This design was run with a modified .lib file in place of the original IHP SG13G2 PDK's. Gate delays, capacitances and power were changed (see the excerpt below), so these are not the results of the original IHP SG13G2. The PDK's .lef, .gds and wire RC files are unchanged.

## src/rtl/pipe_ctrl_pkg.sv

```systemverilog
// Shared constants for the pipeline sequencer: stall vectors, FSM encodings and default widths.
// The optional perf counters are enabled by the PIPE_CTRL_PERF_EN macro (see pipe_ctrl.sv).
package pipe_ctrl_pkg;

  localparam int PCTRL_CNT_W   = 6;
  localparam int PCTRL_STALL_W = 6;
  localparam int PCTRL_PERF_W  = 32;

  // Stall bit order: 0=pc, 1=if_id, 2=id_ex, 3=ex_mem, 4=mem_wb, 5=wb (reserved)
  localparam logic [5:0] STALL_NONE = 6'b000000;
  localparam logic [5:0] STALL_ID   = 6'b000111;
  localparam logic [5:0] STALL_EX   = 6'b001111;

  localparam logic [0:0] PCTRL_IDLE = 1'b0;
  localparam logic [0:0] PCTRL_MC   = 1'b1;

  localparam logic [31:0] ZERO_WORD = 32'h0000_0000;

endpackage

```

## src/rtl/pipe_ctrl_perf.sv

```systemverilog
// Saturating pair of event counters: cycles with any stage held, and flush cycles.
// Instantiated by pipe_ctrl only when PIPE_CTRL_PERF_EN is defined.
module pipe_ctrl_perf
  import pipe_ctrl_pkg::*;
#(
  parameter int PERF_W = PCTRL_PERF_W
) (
  input  logic              clk,
  input  logic              rst,
  input  logic              i_stall_any,
  input  logic              i_flush,
  output logic [PERF_W-1:0] o_stall_cyc,
  output logic [PERF_W-1:0] o_flush_cnt
);

  logic [PERF_W-1:0] r_stall_cyc;
  logic [PERF_W-1:0] r_flush_cnt;

  always_ff @(posedge clk) begin
    if (rst) begin
      r_stall_cyc <= '0;
      r_flush_cnt <= '0;
    end else begin
      // Counters hold at all-ones rather than wrapping back to zero.
      if (i_stall_any && (r_stall_cyc != '1)) r_stall_cyc <= r_stall_cyc + 1'b1;
      if (i_flush && (r_flush_cnt != '1))     r_flush_cnt <= r_flush_cnt + 1'b1;
    end
  end

  assign o_stall_cyc = r_stall_cyc;
  assign o_flush_cnt = r_flush_cnt;

endmodule

```

## src/rtl/pipe_ctrl.sv

```systemverilog
// Central pipeline sequencer: merges ID/EX stall requests, times multi-cycle EX ops, drives flush.
// Define PIPE_CTRL_PERF_EN to add the perf_stall_cyc / perf_flush_cnt counter outputs.
module pipe_ctrl
  import pipe_ctrl_pkg::*;
#(
  parameter int CNT_W   = PCTRL_CNT_W,
  parameter int STALL_W = PCTRL_STALL_W,
  parameter int PERF_W  = PCTRL_PERF_W
) (
  input  logic               clk,
  input  logic               rst,
  input  logic               stallreq_id,
  input  logic               stallreq_ex,
  input  logic               ex_mc_start,
  input  logic [CNT_W-1:0]   ex_mc_cycles,
  input  logic               flush_req,
  input  logic [31:0]        flush_pc,
  output logic [STALL_W-1:0] stall,
  output logic               flush,
  output logic [31:0]        new_pc,
  output logic               ex_mc_done,
  output logic               ex_mc_busy
`ifdef PIPE_CTRL_PERF_EN
  ,
  output logic [PERF_W-1:0]  perf_stall_cyc,
  output logic [PERF_W-1:0]  perf_flush_cnt
`endif
);

  logic [0:0]       r_state;
  logic [CNT_W-1:0] r_cnt;

  logic             w_in_mc;
  logic             w_cnt_zero;
  logic             w_mc_start;
  logic             w_ex_stall;
  logic [CNT_W-1:0] w_mc_load;

  assign w_in_mc    = (r_state == PCTRL_MC);
  assign w_cnt_zero = (r_cnt == '0);
  // A start request while already in MC is ignored; the running op keeps its count.
  assign w_mc_start = !w_in_mc && ex_mc_start;
  assign w_ex_stall = w_mc_start || (w_in_mc && !w_cnt_zero) || stallreq_ex;
  // Length 0 behaves as 1: EX is held only in the start cycle.
  assign w_mc_load  = (ex_mc_cycles == '0) ? '0 : ex_mc_cycles - CNT_W'(1);

  always_comb begin
    // NOTE: every output gets a default first so no path leaves it unassigned (no latch).
    stall      = STALL_W'(STALL_NONE);
    flush      = 1'b0;
    new_pc     = ZERO_WORD;
    ex_mc_done = 1'b0;
    ex_mc_busy = 1'b0;
    if (!rst) begin
      ex_mc_busy = w_in_mc;
      if (flush_req) begin
        flush  = 1'b1;
        new_pc = flush_pc;
      end else begin
        ex_mc_done = w_in_mc && w_cnt_zero;
        if (w_ex_stall)       stall = STALL_W'(STALL_EX);
        else if (stallreq_id) stall = STALL_W'(STALL_ID);
      end
    end
  end

  always_ff @(posedge clk) begin
    // NOTE: state registers use non-blocking assignments so all updates see pre-edge values.
    if (rst || flush_req) begin
      r_state <= PCTRL_IDLE;
      r_cnt   <= '0;
    end else if (w_mc_start) begin
      r_state <= PCTRL_MC;
      r_cnt   <= w_mc_load;
    end else if (w_in_mc) begin
      if (w_cnt_zero) r_state <= PCTRL_IDLE;
      else            r_cnt   <= r_cnt - CNT_W'(1);
    end
  end

`ifdef PIPE_CTRL_PERF_EN
  pipe_ctrl_perf #(
    .PERF_W (PERF_W)
  ) u_perf (
    .clk         (clk),
    .rst         (rst),
    .i_stall_any (|stall),
    .i_flush     (flush),
    .o_stall_cyc (perf_stall_cyc),
    .o_flush_cnt (perf_flush_cnt)
  );
`endif

endmodule

```

## config.mk

```make
export PLATFORM = ihp-sg13g2
export DESIGN_NAME = pipe_ctrl
export DESIGN_NICKNAME = d
export VERILOG_FILES = /design/src/rtl/pipe_ctrl_pkg.sv /design/src/rtl/pipe_ctrl_perf.sv /design/src/rtl/pipe_ctrl.sv
export SDC_FILE = /design/constraint.sdc
export NUM_CORES = 1
export LEC_CHECK = 0
export ABC_AREA = 1
export BUFFER_PORTS_ARGS = -buffer_cell sg13g2_buf_2
export CAP_MARGIN = 30
export CELL_PAD_IN_SITES_DETAIL_PLACEMENT = 0
export CELL_PAD_IN_SITES_GLOBAL_PLACEMENT = 1
export CORE_MARGIN = 25
export CORE_UTILIZATION = 28
export CTS_CLUSTER_SIZE = 5
export DETAILED_ROUTE_END_ITERATION = 10
export LIB_FILES = /design/modified/sg13g2_stdcell_typ_1p20V_25C.lib
export PLACE_DENSITY_LB_ADDON = 0.1
export SLEW_MARGIN = 40
export SYNTH_ARGS = -nofsm -noshare
export SYNTH_HDL_FRONTEND = slang
export SYNTH_SLANG_ARGS = --single-unit
```

## constraint.sdc

```tcl
create_clock -name clk -period 1.05 [get_ports clk]
set_input_delay 0.105 -clock clk [delete_from_list [all_inputs] [get_ports clk]]
set_output_delay 0.105 -clock clk [all_outputs]
set_load 0.01 [all_outputs]
```

## ihp-sg13g2_excerpts/config.mk

```make
# Excerpt of ihp-sg13g2/config.mk
# A value set with ?= is a default, which the design's own settings replace.
export DONT_USE_CELLS += \
sg13g2_lgcp_1 \
sg13g2_sighold \
sg13g2_slgcp_1 \
sg13g2_dfrbp_2
export IO_PLACER_V ?= Metal2
export IO_PLACER_H ?= Metal3
export MIN_ROUTING_LAYER    ?= Metal2
export MAX_ROUTING_LAYER    ?= Metal5
```

## ihp-sg13g2_excerpts/tech.lef

```lef
# Excerpt of ihp-sg13g2/lef/sg13g2_tech.lef
LAYER Metal1
  TYPE ROUTING ;
  DIRECTION HORIZONTAL ;
  PITCH 0.42 ;
  WIDTH 0.16 ;
END Metal1
LAYER Metal2
  TYPE ROUTING ;
  DIRECTION VERTICAL ;
  PITCH 0.48 ;
  WIDTH 0.20 ;
END Metal2
LAYER Metal3
  TYPE ROUTING ;
  DIRECTION HORIZONTAL ;
  PITCH 0.42 ;
  WIDTH 0.20 ;
END Metal3
LAYER Metal4
  TYPE ROUTING ;
  DIRECTION VERTICAL ;
  PITCH 0.48 ;
  WIDTH 0.20 ;
END Metal4
LAYER Metal5
  TYPE ROUTING ;
  DIRECTION HORIZONTAL ;
  PITCH 0.42 ;
  WIDTH 0.20 ;
END Metal5
# Excerpt of ihp-sg13g2/lef/sg13g2_stdcell.lef
SITE CoreSite
  CLASS CORE ;
  SIZE 0.48 BY 3.78 ;
END CoreSite
```

## ihp-sg13g2_excerpts/setRC.tcl

```tcl
# Excerpt of ihp-sg13g2/setRC.tcl
# kohm/um and pF/um, for estimates until the routed wires are extracted.
set_layer_rc -layer Metal2 -resistance 2.53519E-03 -capacitance 1.69121E-04
set_layer_rc -layer Metal3 -resistance 1.54329E-03 -capacitance 1.82832E-04
set_layer_rc -layer Metal4 -resistance 6.31424E-04 -capacitance 1.66454E-04
set_layer_rc -layer Metal5 -resistance 6.84051E-04 -capacitance 8.57431E-05
set_wire_rc -signal -resistance 2.07259E-03 -capacitance 1.73072E-04
set_wire_rc -clock -resistance 2.48603E-03 -capacitance 1.44812E-04
```

## ihp-sg13g2_excerpts/modified/cells.lib

```liberty
/* Modified .lib (not the original IHP SG13G2 values) */
/* Excerpt of the modified library that the flow read. Cells: for some kinds of gate, the type with
   the most total area after synthesis of run 1. It also covers part of the worst setup path after
   synthesis of run 1. Delay tables are given for some arcs of that path, cut to the rows and
   columns near its slews and loads. Further tables are examples, with their first few index points
   only. Everything else is left out. */
/* /design/modified/sg13g2_stdcell_typ_1p20V_25C.lib (modified) */
library (sg13g2_stdcell_typ_1p20V_25C) {
  delay_model : table_lookup;
  capacitive_load_unit (1,pf);
  leakage_power_unit : "1pW";
  time_unit : "1ns";
  voltage_unit : "1V";
  input_threshold_pct_fall : 50;
  input_threshold_pct_rise : 50;
  nom_voltage : 1.2;
  output_threshold_pct_fall : 50;
  output_threshold_pct_rise : 50;
  slew_lower_threshold_pct_fall : 20;
  slew_lower_threshold_pct_rise : 20;
  slew_upper_threshold_pct_fall : 80;
  slew_upper_threshold_pct_rise : 80;
  power_lut_template (POWER_7x7ds1) {
    variable_1 : input_transition_time;
    variable_2 : total_output_net_capacitance;
  }
  lu_table_template (TIMING_DELAY_7x7ds1) {
    variable_1 : input_net_transition;
    variable_2 : total_output_net_capacitance;
  }
  power_lut_template (passive_POWER_7x1ds1) {
    variable_1 : input_transition_time;
  }
  cell (sg13g2_buf_1) {
    area : 7.2576;
    cell_leakage_power : 54.0553;
    pin (X) {
      direction : "output";
      function : "A";
      timing () {
        related_pin : "A";
        timing_sense : positive_unate;
        timing_type : combinational;
        cell_fall (TIMING_DELAY_7x7ds1) {
          index_1 ("0.0186, 0.0966, 0.174");
          index_2 ("0.001, 0.0234, 0.039");
          values ( \
            "0.0337269, 0.0690502, 0.0913754", \
            "0.054708, 0.090967, 0.113334", \
            "0.0674694, 0.104617, 0.127054" \
          );
        }
      }
    }
    pin (A) {
      direction : "input";
      capacitance : 0.0026029;
    }
  }
  cell (sg13g2_dfrbpq_1) {
    area : 48.9888;
    cell_leakage_power : 393.097;
    pin (Q) {
      direction : "output";
      function : "IQ";
      timing () {
        related_pin : "CLK";
        timing_sense : non_unate;
        timing_type : rising_edge;
        cell_fall (TIMING_DELAY_7x7ds1) {
          index_1 ("0.0186, 0.0966");
          index_2 ("0.001, 0.0234, 0.039");
          values ( \
            "0.137314, 0.186115, 0.216921", \
            "0.170786, 0.219699, 0.250627" \
          );
        }
      }
    }
    pin (CLK) {
      direction : "input";
      capacitance : 0.00324053;
      internal_power () {
        rise_power (passive_POWER_7x1ds1) {
          index_1 ("0.0186, 0.0966");
          values ( \
            "0.0102735, 0.00991427" \
          );
        }
      }
    }
    pin (D) {
      direction : "input";
      capacitance : 0.00166096;
    }
    pin (RESET_B) {
      direction : "input";
      capacitance : 0.00595139;
    }
    ff (IQ,IQN) {
      clear : "RESET_B'";
      clocked_on : "CLK";
      next_state : "D";
    }
  }
  cell (sg13g2_inv_1) {
    area : 5.4432;
    cell_leakage_power : 61.1131;
    pin (Y) {
      direction : "output";
      function : "!(A)";
      timing () {
        related_pin : "A";
        timing_sense : negative_unate;
        timing_type : combinational;
        cell_rise (TIMING_DELAY_7x7ds1) {
          index_1 ("0.0186, 0.0966");
          index_2 ("0.001, 0.0234, 0.039");
          values ( \
            "0.0158348, 0.0653706, 0.0986655", \
            "0.0306717, 0.0980818, 0.132703" \
          );
        }
      }
      internal_power () {
        related_pin : "A";
        rise_power (POWER_7x7ds1) {
          index_1 ("0.0186, 0.0966, 0.174");
          index_2 ("0.001, 0.0234, 0.039");
          values ( \
            "0.00224719, 0.00288974, 0.00288091", \
            "0.00224652, 0.00253206, 0.00264551", \
            "0.00251807, 0.00244962, 0.00251816" \
          );
        }
      }
    }
    pin (A) {
      direction : "input";
      capacitance : 0.00355564;
    }
  }
  cell (sg13g2_nand2_1) {
    area : 7.2576;
    cell_leakage_power : 65.8089;
    pin (Y) {
      direction : "output";
      function : "!(A*B)";
      internal_power () {
        related_pin : "B";
        rise_power (POWER_7x7ds1) {
          index_1 ("0.0186, 0.0966, 0.174");
          index_2 ("0.001, 0.0234");
          values ( \
            "0.00182224, 0.00196007", \
            "0.00167973, 0.0018329", \
            "0.00178841, 0.00177529" \
          );
        }
      }
    }
    pin (A) {
      direction : "input";
      capacitance : 0.00357855;
    }
    pin (B) {
      direction : "input";
      capacitance : 0.00369287;
    }
  }
  cell (sg13g2_nand2_2) {
    area : 10.8864;
    pin (Y) {
      direction : "output";
      function : "!(A*B)";
      timing () {
        related_pin : "A";
        timing_sense : negative_unate;
        timing_type : combinational;
        cell_rise (TIMING_DELAY_7x7ds1) {
          index_1 ("0.0186, 0.0966");
          index_2 ("0.001, 0.0468, 0.078");
          values ( \
            "0.0122669, 0.0520159, 0.0780396", \
            "0.0233831, 0.0776112, 0.104538" \
          );
        }
      }
    }
    pin (A) {
      direction : "input";
      capacitance : 0.00693361;
    }
    pin (B) {
      direction : "input";
      capacitance : 0.00708428;
    }
  }
  cell (sg13g2_nand2b_2) {
    area : 14.5152;
    pin (Y) {
      direction : "output";
      function : "!(!A_N*B)";
      timing () {
        related_pin : "B";
        timing_sense : negative_unate;
        timing_type : combinational;
        cell_fall (TIMING_DELAY_7x7ds1) {
          index_1 ("0.0186, 0.0966");
          index_2 ("0.001, 0.0468, 0.078");
          values ( \
            "0.0164979, 0.0774576, 0.117491", \
            "0.029129, 0.102226, 0.142711" \
          );
        }
      }
    }
    pin (A_N) {
      direction : "input";
      capacitance : 0.0027276;
    }
    pin (B) {
      direction : "input";
      capacitance : 0.00696342;
    }
  }
  cell (sg13g2_nor2_2) {
    area : 10.8864;
    cell_leakage_power : 76.2961;
    pin (Y) {
      direction : "output";
      function : "!(A+B)";
      timing () {
        related_pin : "A";
        timing_sense : negative_unate;
        timing_type : combinational;
        cell_rise (TIMING_DELAY_7x7ds1) {
          index_1 ("0.0186, 0.0966");
          index_2 ("0.001, 0.0234");
          values ( \
            "0.0319096, 0.0860244", \
            "0.0508098, 0.110887" \
          );
        }
      }
    }
    pin (A) {
      direction : "input";
      capacitance : 0.00789252;
    }
    pin (B) {
      direction : "input";
      capacitance : 0.00762188;
    }
  }
  cell (sg13g2_o21ai_1) {
    area : 9.072;
    cell_leakage_power : 102.578;
    pin (Y) {
      direction : "output";
      function : "!((A1+A2)*B1)";
      timing () {
        related_pin : "A1";
        timing_sense : negative_unate;
        timing_type : combinational;
        cell_rise (TIMING_DELAY_7x7ds1) {
          index_1 ("0.0186, 0.0966");
          index_2 ("0.001, 0.0234, 0.039");
          values ( \
            "0.051468, 0.172193, 0.254858", \
            "0.0734182, 0.197145, 0.280027" \
          );
        }
      }
    }
    pin (A1) {
      direction : "input";
      capacitance : 0.00465274;
    }
    pin (A2) {
      direction : "input";
      capacitance : 0.00461003;
    }
    pin (B1) {
      direction : "input";
      capacitance : 0.00442929;
    }
  }
  cell (sg13g2_tiehi) {
    area : 7.2576;
    cell_leakage_power : 29.6137;
    pin (L_HI) {
      direction : "output";
      function : "1";
    }
  }
}
```

(results with the modified .lib)
Use of the excerpt's cells after synthesis of run 1
Cells by type
  nand2_1: number 79, total area 573.4 µm²
  dfrbpq_1: number 7, total area 342.9 µm²
  inv_1: number 53, total area 288.5 µm²
  nor2_2: number 7, total area 76.2 µm²
  buf_1: number 7, total area 50.8 µm²
  nand2_2: number 4, total area 43.5 µm²
  o21ai_1: number 2, total area 18.1 µm²
  nand2b_2: number 1, total area 14.5 µm²
  tiehi: number 1, total area 7.3 µm²
  types not in the excerpt (7): number 25, total area 219.5 µm²
  all cells: number 186, total area 1634.8 µm²

Slew, load and delay along the worst setup path after synthesis of run 1
Ideal clock, no wire load.
Start of the path
  path kind: reg2out
  launch clock arrival: 0.0000 ns
Arcs
  dfrbpq_1: timing arc CLK->Q, edge in and out rise->fall, input slew 0.0000 ns, load 0.0185 pF, cell delay 0.1675 ns, output arrival 0.1675 ns
  nor2_2: timing arc A->Y, edge in and out fall->rise, input slew 0.0576 ns, load 0.0113 pF, cell delay 0.0676 ns, output arrival 0.2350 ns
  nand4_1: timing arc A->Y, edge in and out rise->fall, input slew 0.0554 ns, load 0.0070 pF, cell delay 0.0711 ns, output arrival 0.3061 ns
  inv_1: timing arc A->Y, edge in and out fall->rise, input slew 0.0706 ns, load 0.0072 pF, cell delay 0.0429 ns, output arrival 0.3490 ns
  nand3_1: timing arc A->Y, edge in and out rise->fall, input slew 0.0362 ns, load 0.0142 pF, cell delay 0.0790 ns, output arrival 0.4280 ns
  nand2_2: timing arc A->Y, edge in and out fall->rise, input slew 0.0843 ns, load 0.0416 pF, cell delay 0.0677 ns, output arrival 0.4957 ns
  nand2b_2: timing arc B->Y, edge in and out rise->fall, input slew 0.0605 ns, load 0.0068 pF, cell delay 0.0319 ns, output arrival 0.5276 ns
  nand2_2: timing arc A->Y, edge in and out fall->rise, input slew 0.0244 ns, load 0.0072 pF, cell delay 0.0187 ns, output arrival 0.5462 ns
  nand2_1: timing arc A->Y, edge in and out rise->fall, input slew 0.0206 ns, load 0.0151 pF, cell delay 0.0542 ns, output arrival 0.6004 ns
  buf_1: timing arc A->X, edge in and out fall->fall, input slew 0.0573 ns, load 0.0100 pF, cell delay 0.0585 ns, output arrival 0.6590 ns
At the end point
  data arrival time: 0.6590 ns
  data required time: 0.9450 ns
  path slack: 0.2860 ns

(results with the modified .lib)
==> results of run 1 <==
==> power breakdown <==
| part | total, mW | internal [mW] | switching, mW |
|---|---|---|---|
| logic | 0.321 | 0.139 | 0.182 |
| registers | 0.363 | 0.355 | 0.00850 |
| clock network | 0.194 | 0.107 | 0.0866 |
==> cell families after synthesis <==
family                 synth area share
and+or+nand+nor                  0.5583
DFF                              0.2098
AOI/OAI and AO/OA               0.01110
other                          0.008879
buffers and inverters            0.2120
==> Yosys cell counts (all sizes together) <==
cell type,n
nand4,3
nand2b,5
inv,54
tielo,1
nand3,9
dfrbpq,7
nor2b,2
tiehi,1
o21ai,2
nor2,12
buf,7
nand2,83
==> per-layer routing <==
layer / vias up / wire [um] / GRT usage
Metal1: 698 / - / -
Metal2: 469 / 2767 / 0.1017
Metal3: 14 / 2670 / 0.07727
Metal4: 0 / 69 / 0
Metal5: - / 0 / 0
==> critical path: cells and delay by family (launching register included) <==
kind	cells	cell delay, ps
buffers and inverters	2	110
and+or+nand+nor	7	400
DFF	1	190
==> layout make-up <==
type                       instances  area (sq um)  area share
multi-input combinational        116         930.8      0.3755
timing repair buffer              89         794.7      0.3206
sequential                         7         342.9      0.1384
inverter                          54         295.7      0.1193
tie                                9         65.32     0.02635
clock buffer                       3         43.55     0.01757
clock inverter                     1         5.443    0.002196
==> state kept, by name, summed over array words and instances, names as in the netlist <==
name	cells
r_state	1
r_cnt	6
==> cells in the final DEF (no fill, tap or decap) <==
master    count
nor2_2        7
nor2b_1       2
nor2_1        5
tiehi         7
nand2b_1      4
buf_1         7
nand2b_2      1
buf_4         3
buf_2        82
o21ai_1       2
tielo         2
inv_2         1
nand2_1      79
nand2_2       4
dfrbpq_1      7
nand3_1       9
nand4_1       3
inv_1        54
==> metrics by stage <==
step / hold slack [ps] / area, sq um / total power [mW] / cells / util
2_1_floorplan: 229.4 / 1686 / 0.5517 / 193 / -
3_3_place_gp: 281.7 / 2429 / 0.6873 / 275 / 0.4460
3_5_place_dp: 282.5 / 2429 / 0.6855 / 275 / 0.4460
4_1_cts: 170.6 / 2478 / 0.8802 / 279 / 0.4550
5_1_grt: 177.5 / 2478 / 0.9290 / 279 / 0.4550
6_report: 172.4 / 2478 / 0.8780 / 279 / 0.4550
==> path summary, 6_finish.rpt <==
path | endpoint | startpoint | depth (start not counted)
max reg2reg | r_cnt[3] | r_cnt[0] | 8
min reg2reg | r_cnt[0] | r_cnt[0] | 4
max | stall[2] | r_cnt[0] | 9
min | r_cnt[4] | rst | 4
==> results.md, run 1 <==
- Final Max Slew Viols: 0
- Ys Warns: 1
- Min cycle time layout: 909.4 ps
- Starting density of the core: 0.3001
- Worst hold path type: input port to flip-flop
- Slowest-stage cell, CP: dfrbpq_1
- Status: complete, no violations
- P&R area growth vs syn: 51.61%
- Worst Path Required: 940 ps
- Crit start category: flip-flop
- Clk root buf: buf_4
- Vias in the first global route: 1,077
- Crit path DAT: 800 ps
- Slew margin rel.: 0.9528
- Post-route worst setup slack: 140.6 ps
- Worst path cell trace: nor2_2 > nand4_1 > inv_1 > nand3_1 > nand2_2 > nand2b_2 > nand2_2 > nand2_1 > buf_2
- Pleak: 104.2 nW
- CTS resizes: 0
- Sink Count: 7
- Clk slew on worst S/H paths: 30 ps
- Port Buf Inserts: 82
- CTS Buf Count: 3
- CTS tree: built
- Hold Buf Count CTS: 0
- CP dominant cell by count: nand2_2
- Fin. Hold Viols: 0
- Initial antenna violation count: 0
- Synth top area share: 0.3507
- Flip-flop and latch count after synthesis: 7
- Gate Count Post-Synth: 186
- Worst setup EP type: output pin
- Fin crit share: 0.8661
- Critical Path Max Stage Delay: 190 ps
- Die ar.: 0.01598 sq mm
- Reg2reg setup slack: 190 ps
- Setup violations, final: 0
- First-pass GRT wire length: 7524 um
- Peak supply drop: 4.133 mV
- Vias per cell: 4.233
- Tot GR Track Use: 0.04414
- Routed vias: 1,181
- CTS HTree Levels: 1
- Dpl ws: 218.2 ps
- Diode count: 0
- Setup Buffers After CTS: 0
- Yosys cell types: 16
- Drt first pass iters: 4
- Total gr overflow: 0
- Synth Area per Inst: 8.789 sq um
- Unrepaired setup endpoints after global routing: no
- Final wirelength: 5507 um
- Fmax: 1.100 GHz
- Max-fanout violation count: 0
- Post-DRT Antenna Nets: 0
- Post-route setup TNS: 0 ps
- Max Cap Viol: 0
- Ratio of cells with drive above 1 in the final layout: 0.3513
- Cell taking the most area after synthesis: nand2_1
- Tapcell Cnt: 0
- Pin count of the biggest net entering global routing: 9
- Core area: 0.005447 sq mm
- CP max FO: 4
- Drt initial violations: 41
- Max Root-Sink Buffers: 2
- Post-layout net count: 324
- Routed WL per cell: 19.74 um
- Least-Margin Pin Slew: 118.4 ps
- Die width: 126.4 um
- WS Path Type: flip-flop to output pin
- Clock latency on the worst-skew pair: 110 ps
- DRC viols: 0
- Pwr Density: 354.2 mW/mm^2
- Mapped Area: 0.001635 sq mm
- Skew final: 1.535 ps
- Top-level port count: 85
- Ranking of synthesized cells by area: nand2_1 35%, dfrbpq_1 21%, inv_1 18%
- Post-DP HPWL: 4897 um
- Final GP Congestion: 0.6221
- Fillers: 372
- FP Rows: 19
- Post-synthesis sequential area ratio: 0.2098
- Die Ht: 126.4 um
No activity file was read; power rests on OpenSTA's default activity.
==> run 2: changes to the inputs <==
--- a/config.mk
+++ b/config.mk
@@ -16,7 +16,9 @@
 export DETAILED_ROUTE_END_ITERATION = 10
 export LIB_FILES = /design/modified/sg13g2_stdcell_typ_1p20V_25C.lib
 export PLACE_DENSITY_LB_ADDON = 0.1
+export SETUP_SLACK_MARGIN = 0.4
 export SLEW_MARGIN = 40
 export SYNTH_ARGS = -nofsm -noshare
 export SYNTH_HDL_FRONTEND = slang
+export SYNTH_HIERARCHICAL = 1
 export SYNTH_SLANG_ARGS = --single-unit
(results with the modified .lib)
==> run 2 against run 1 <==
Compared with the run above: synthesized area stayed put; critical path depth is 2 lower; clock power is 3% lower; highest routed layer unchanged; total power is 8.7% higher; count of clock-buffer cells in the layout stayed put; cell area is 11% higher; largest cell class is now non-clock buffers; register-to-register slack better by 60 ps; sequential share of layout area is 1.1 points lower; largest power group is now combinational cells; critical endpoint is now ex_mc_done.
==> results.md, run 2 <==
- Max Root-Sink Buffers: 2 (unchanged)
- FF-to-FF End: r_cnt[0]
- Commonest non-fill, non-tap cell in the layout: buf_2
- Reg with most FFs: r_cnt
- FP Rows: 19 (unchanged)
- Placed inst area: 0.002437 sq mm (+0.30%)
- Delay-heaviest family, CP: simple AND/OR/NAND/NOR gates
- Diode count: 0 (unchanged)
- Seq pwr share: 0.384 (-0.030)
- Core area: 0.005447 sq mm (unchanged)
- Commonest non-fill, non-tap cells in the layout: 85 x buf_2, 69 x nand2_1, 50 x inv_1
- Worst Path Required: 940 ps (about the same)
- Worst r2r path cells: 14 (+6)
- Synth Area per Inst: 8.789 sq um (unchanged)
- Vias per cell: 4.356 (+2.9%)
- Most frequent cells after synthesis: 79 x nand2_1, 53 x inv_1, 9 x nand3_1
- Slew margin rel.: 0.9372 (-0.01562)
- Crit start category: flip-flop
- Top-level port count: 85 (unchanged)
- Die ar.: 0.01598 sq mm (unchanged)
- Fin. Hold Viols: 0 (unchanged)
- Drt first pass iters: 4 (unchanged)
- Initial antenna violation count: 0 (unchanged)
- Routed vias: 1,298 (+9.9%)
- Max Cap Viol: 0 (unchanged)
- Mapped Area: 0.001635 sq mm (unchanged)
- Tot GR Track Use: 0.04764 (+0.003503)
- Tapcell Cnt: 0 (unchanged)
- Fin crit share: 0.7777 (-0.08839)
- Worst setup EP type: output pin
- Skew final: 1.315 ps (-0.2196 ps)
- Worst path cell trace: nor2_2 > nand4_1 > inv_1 > nand3_1 > buf_1 > nor2b_1 > buf_2
- Top FF cell, synth: dfrbpq_1
- Drt initial violations: 35 (-15%)
- Post-synthesis sequential area ratio: 0.2098 (unchanged)
- Starting density of the core: 0.3001 (unchanged)
- Ys Warns: 3 (+2)
- CTS HTree Levels: 1 (unchanged)
- Hold_sp: rst
- Pwr Density: 347.8 mW/mm^2 (-1.8%)
- Largest regs: r_cnt: 6 flops, r_state: 1 flops
- Clk root buf: buf_4
- CTS tree: built
- Vias in the first global route: 1,231 (+14%)
- Worst R2R Start: r_cnt[1]
- Reg2reg setup slack: 250 ps (+60 ps)
- Synth top area share: 0.3507 (unchanged)
- Cell taking the most area after synthesis: nand2_1
- Unrepaired setup endpoints after global routing: yes
- Sw frac: 0.3172 (+0.001992)
- Final Max Slew Viols: 0 (unchanged)
- Peak supply drop: 7.411 mV (+79%)
- CTS Buf Count: 3 (unchanged)
- Crit path DAT: 710 ps (-90 ps)
- Finished Cell Area: 0.002745 sq mm (+11%)
- Setup violations, final: 0 (unchanged)
- Final wirelength: 5787 um (+5.1%)
- Psw: 302.9 uW (+9.4%)
- Pin count of the biggest net entering global routing: 9 (unchanged)
- Post-route worst setup slack: 233.4 ps (+92.80 ps)
- Ratio of cells with drive above 1 in the final layout: 0.4161 (+0.06485)
- Clk slew on worst S/H paths: 30 ps (about the same)
- Pleak: 99.42 nW (-4.6%)
- WS Path Type: flip-flop to output pin
- Routed WL per cell: 19.42 um (-1.6%)
- First-pass GRT wire length: 8265 um (+9.8%)
- Port Buf Inserts: 82 (unchanged)
- Flip-flop and latch count after synthesis: 7 (unchanged)
- Gate power share: 0.418 (+0.053)
- Die Ht: 126.4 um (unchanged)
- Final GP Congestion: 0.6077 (-2.3%)
- Most common cell in the netlist: nand2_1
- Clock share of power: 0.198 (-0.023)
- Dpl ws: 235.4 ps (+17.17 ps)
- Post-layout net count: 343 (+5.9%)
- WHS Endpoint: r_cnt[3]
- Max reg flops: 6 (unchanged)
- Yosys cell types: 16 (unchanged)
- Fmax: 1.225 GHz (+11%)
- Slowest-stage cell, CP: dfrbpq_2
- Ranking of synthesized cells by area: nand2_1 35%, dfrbpq_1 21%, inv_1 18%
- Die width: 126.4 um (unchanged)
- Clock latency on the worst-skew pair: 100 ps (about the same)
- Hold Path Depth: 4 (unchanged)
- Buf/Inv on CP: 3 (+1)
- Min cycle time layout: 816.6 ps (-92.80 ps)
- Post-DP HPWL: 4874 um (-0.47%)
- Least-Margin Pin Slew: 157.6 ps (+39.17 ps)
- Post-route setup TNS: 0 ps (unchanged)
- Worst hold path type: input port to flip-flop
- Sink Count: 7 (unchanged)
- Post-DRT Antenna Nets: 0 (unchanged)
- Critical Path Max Stage Delay: 170 ps (-20 ps)
- DRC viols: 0 (unchanged)
- Pint: 651.8 uW (+8.4%)
- CP max FO: 3 (-1)
- Max-fanout violation count: 0 (unchanged)
- P&R area growth vs syn: 67.92%
- Gate Count Post-Synth: 186 (unchanged)
- Status: complete, no violations
- Total gr overflow: 0 (unchanged)
run 2: cells by family (layout without fill, tap and decap cells):
kind of cell,after synthesis,count (layout),synth area share
simple gates,114,114,0.5583
buf+inv,61,166,0.2120
flops,7,7,0.2098
other cells,2,9,0.008879
compound gates,2,2,0.01110
run 2: power by group through the flow:
| stage | logic, mW | registers [mW] | clock network [mW] |
|---|---|---|---|
| after floorplan | 0.188 | 0.365 | 0 |
| after global placement | 0.323 | 0.367 | 0 |
| after detailed placement | 0.320 | 0.367 | 0 |
| after CTS | 0.357 | 0.365 | 0.195 |
| after global routing | 0.440 | 0.367 | 0.211 |
| final | 0.399 | 0.367 | 0.189 |
run 2: cell type report:
| type | instances | area, sq um |
|---|---|---|
| fillers | 357 | 2702 |
| inverters | 54 | 306.6 |
| repair buffers | 108 | 999.7 |
| flip-flops and latches | 7 | 350.2 |
| clock inverters | 1 | 5.443 |
| tie cells | 9 | 65.32 |
| multi-input cells | 116 | 974.3 |
| clock buffers | 3 | 43.55 |
run 2: stage by stage:
step	hold WS [ps]	cells	power, mW	util
global placement	288.4	275	0.6902	0.4474
detailed placement	290.1	275	0.6871	0.4474
finish	178.6	298	0.9547	0.5040
global route	183.7	298	1.018	0.5040
floorplan	226.2	193	0.5537	-
CTS	178.6	292	0.9165	0.4800
run 2: per-layer routing:
| layer | wire, um | part of all wire | track usage |
|---|---|---|---|
| Metal2 | 2927 | 0.51 | 0.1117 |
| Metal3 | 2721 | 0.47 | 0.08064 |
| Metal4 | 138 | 0.024 | 0.001749 |
| Metal5 | 0 | 0 | 0 |
run 2: worst register-to-register path: stages (launching register included):
cell and delay, ps:
dfrbpq_2 170, nor2_2 50, nand4_1 80, inv_1 50
buf_1 50, buf_1 40, buf_1 40, buf_2 50
nand2_2 30, nand2_2 20, nand2_2 40, nand2_2 20
nand2_1 30, nand2_1 20, inv_1 20
run 2: worst max path at each step:
stage / from / to / cells past startpoint
4_1_cts: r_cnt[0] / ex_mc_done / 7
2_1_floorplan: r_cnt[1] / stall[1] / 9
6_report: r_cnt[1] / ex_mc_done / 7
3_5_place_dp: r_cnt[4] / r_cnt[2] / 8
3_3_place_gp: r_cnt[1] / r_cnt[3] / 8
5_1_grt: r_cnt[1] / ex_mc_done / 7
run 2: repair_timing:
item	CTS	global route
hold buffers	0	0
setup buffers	13	6
pin swaps	3	2
setup endpoints to repair	19	22
resized for setup	11	18
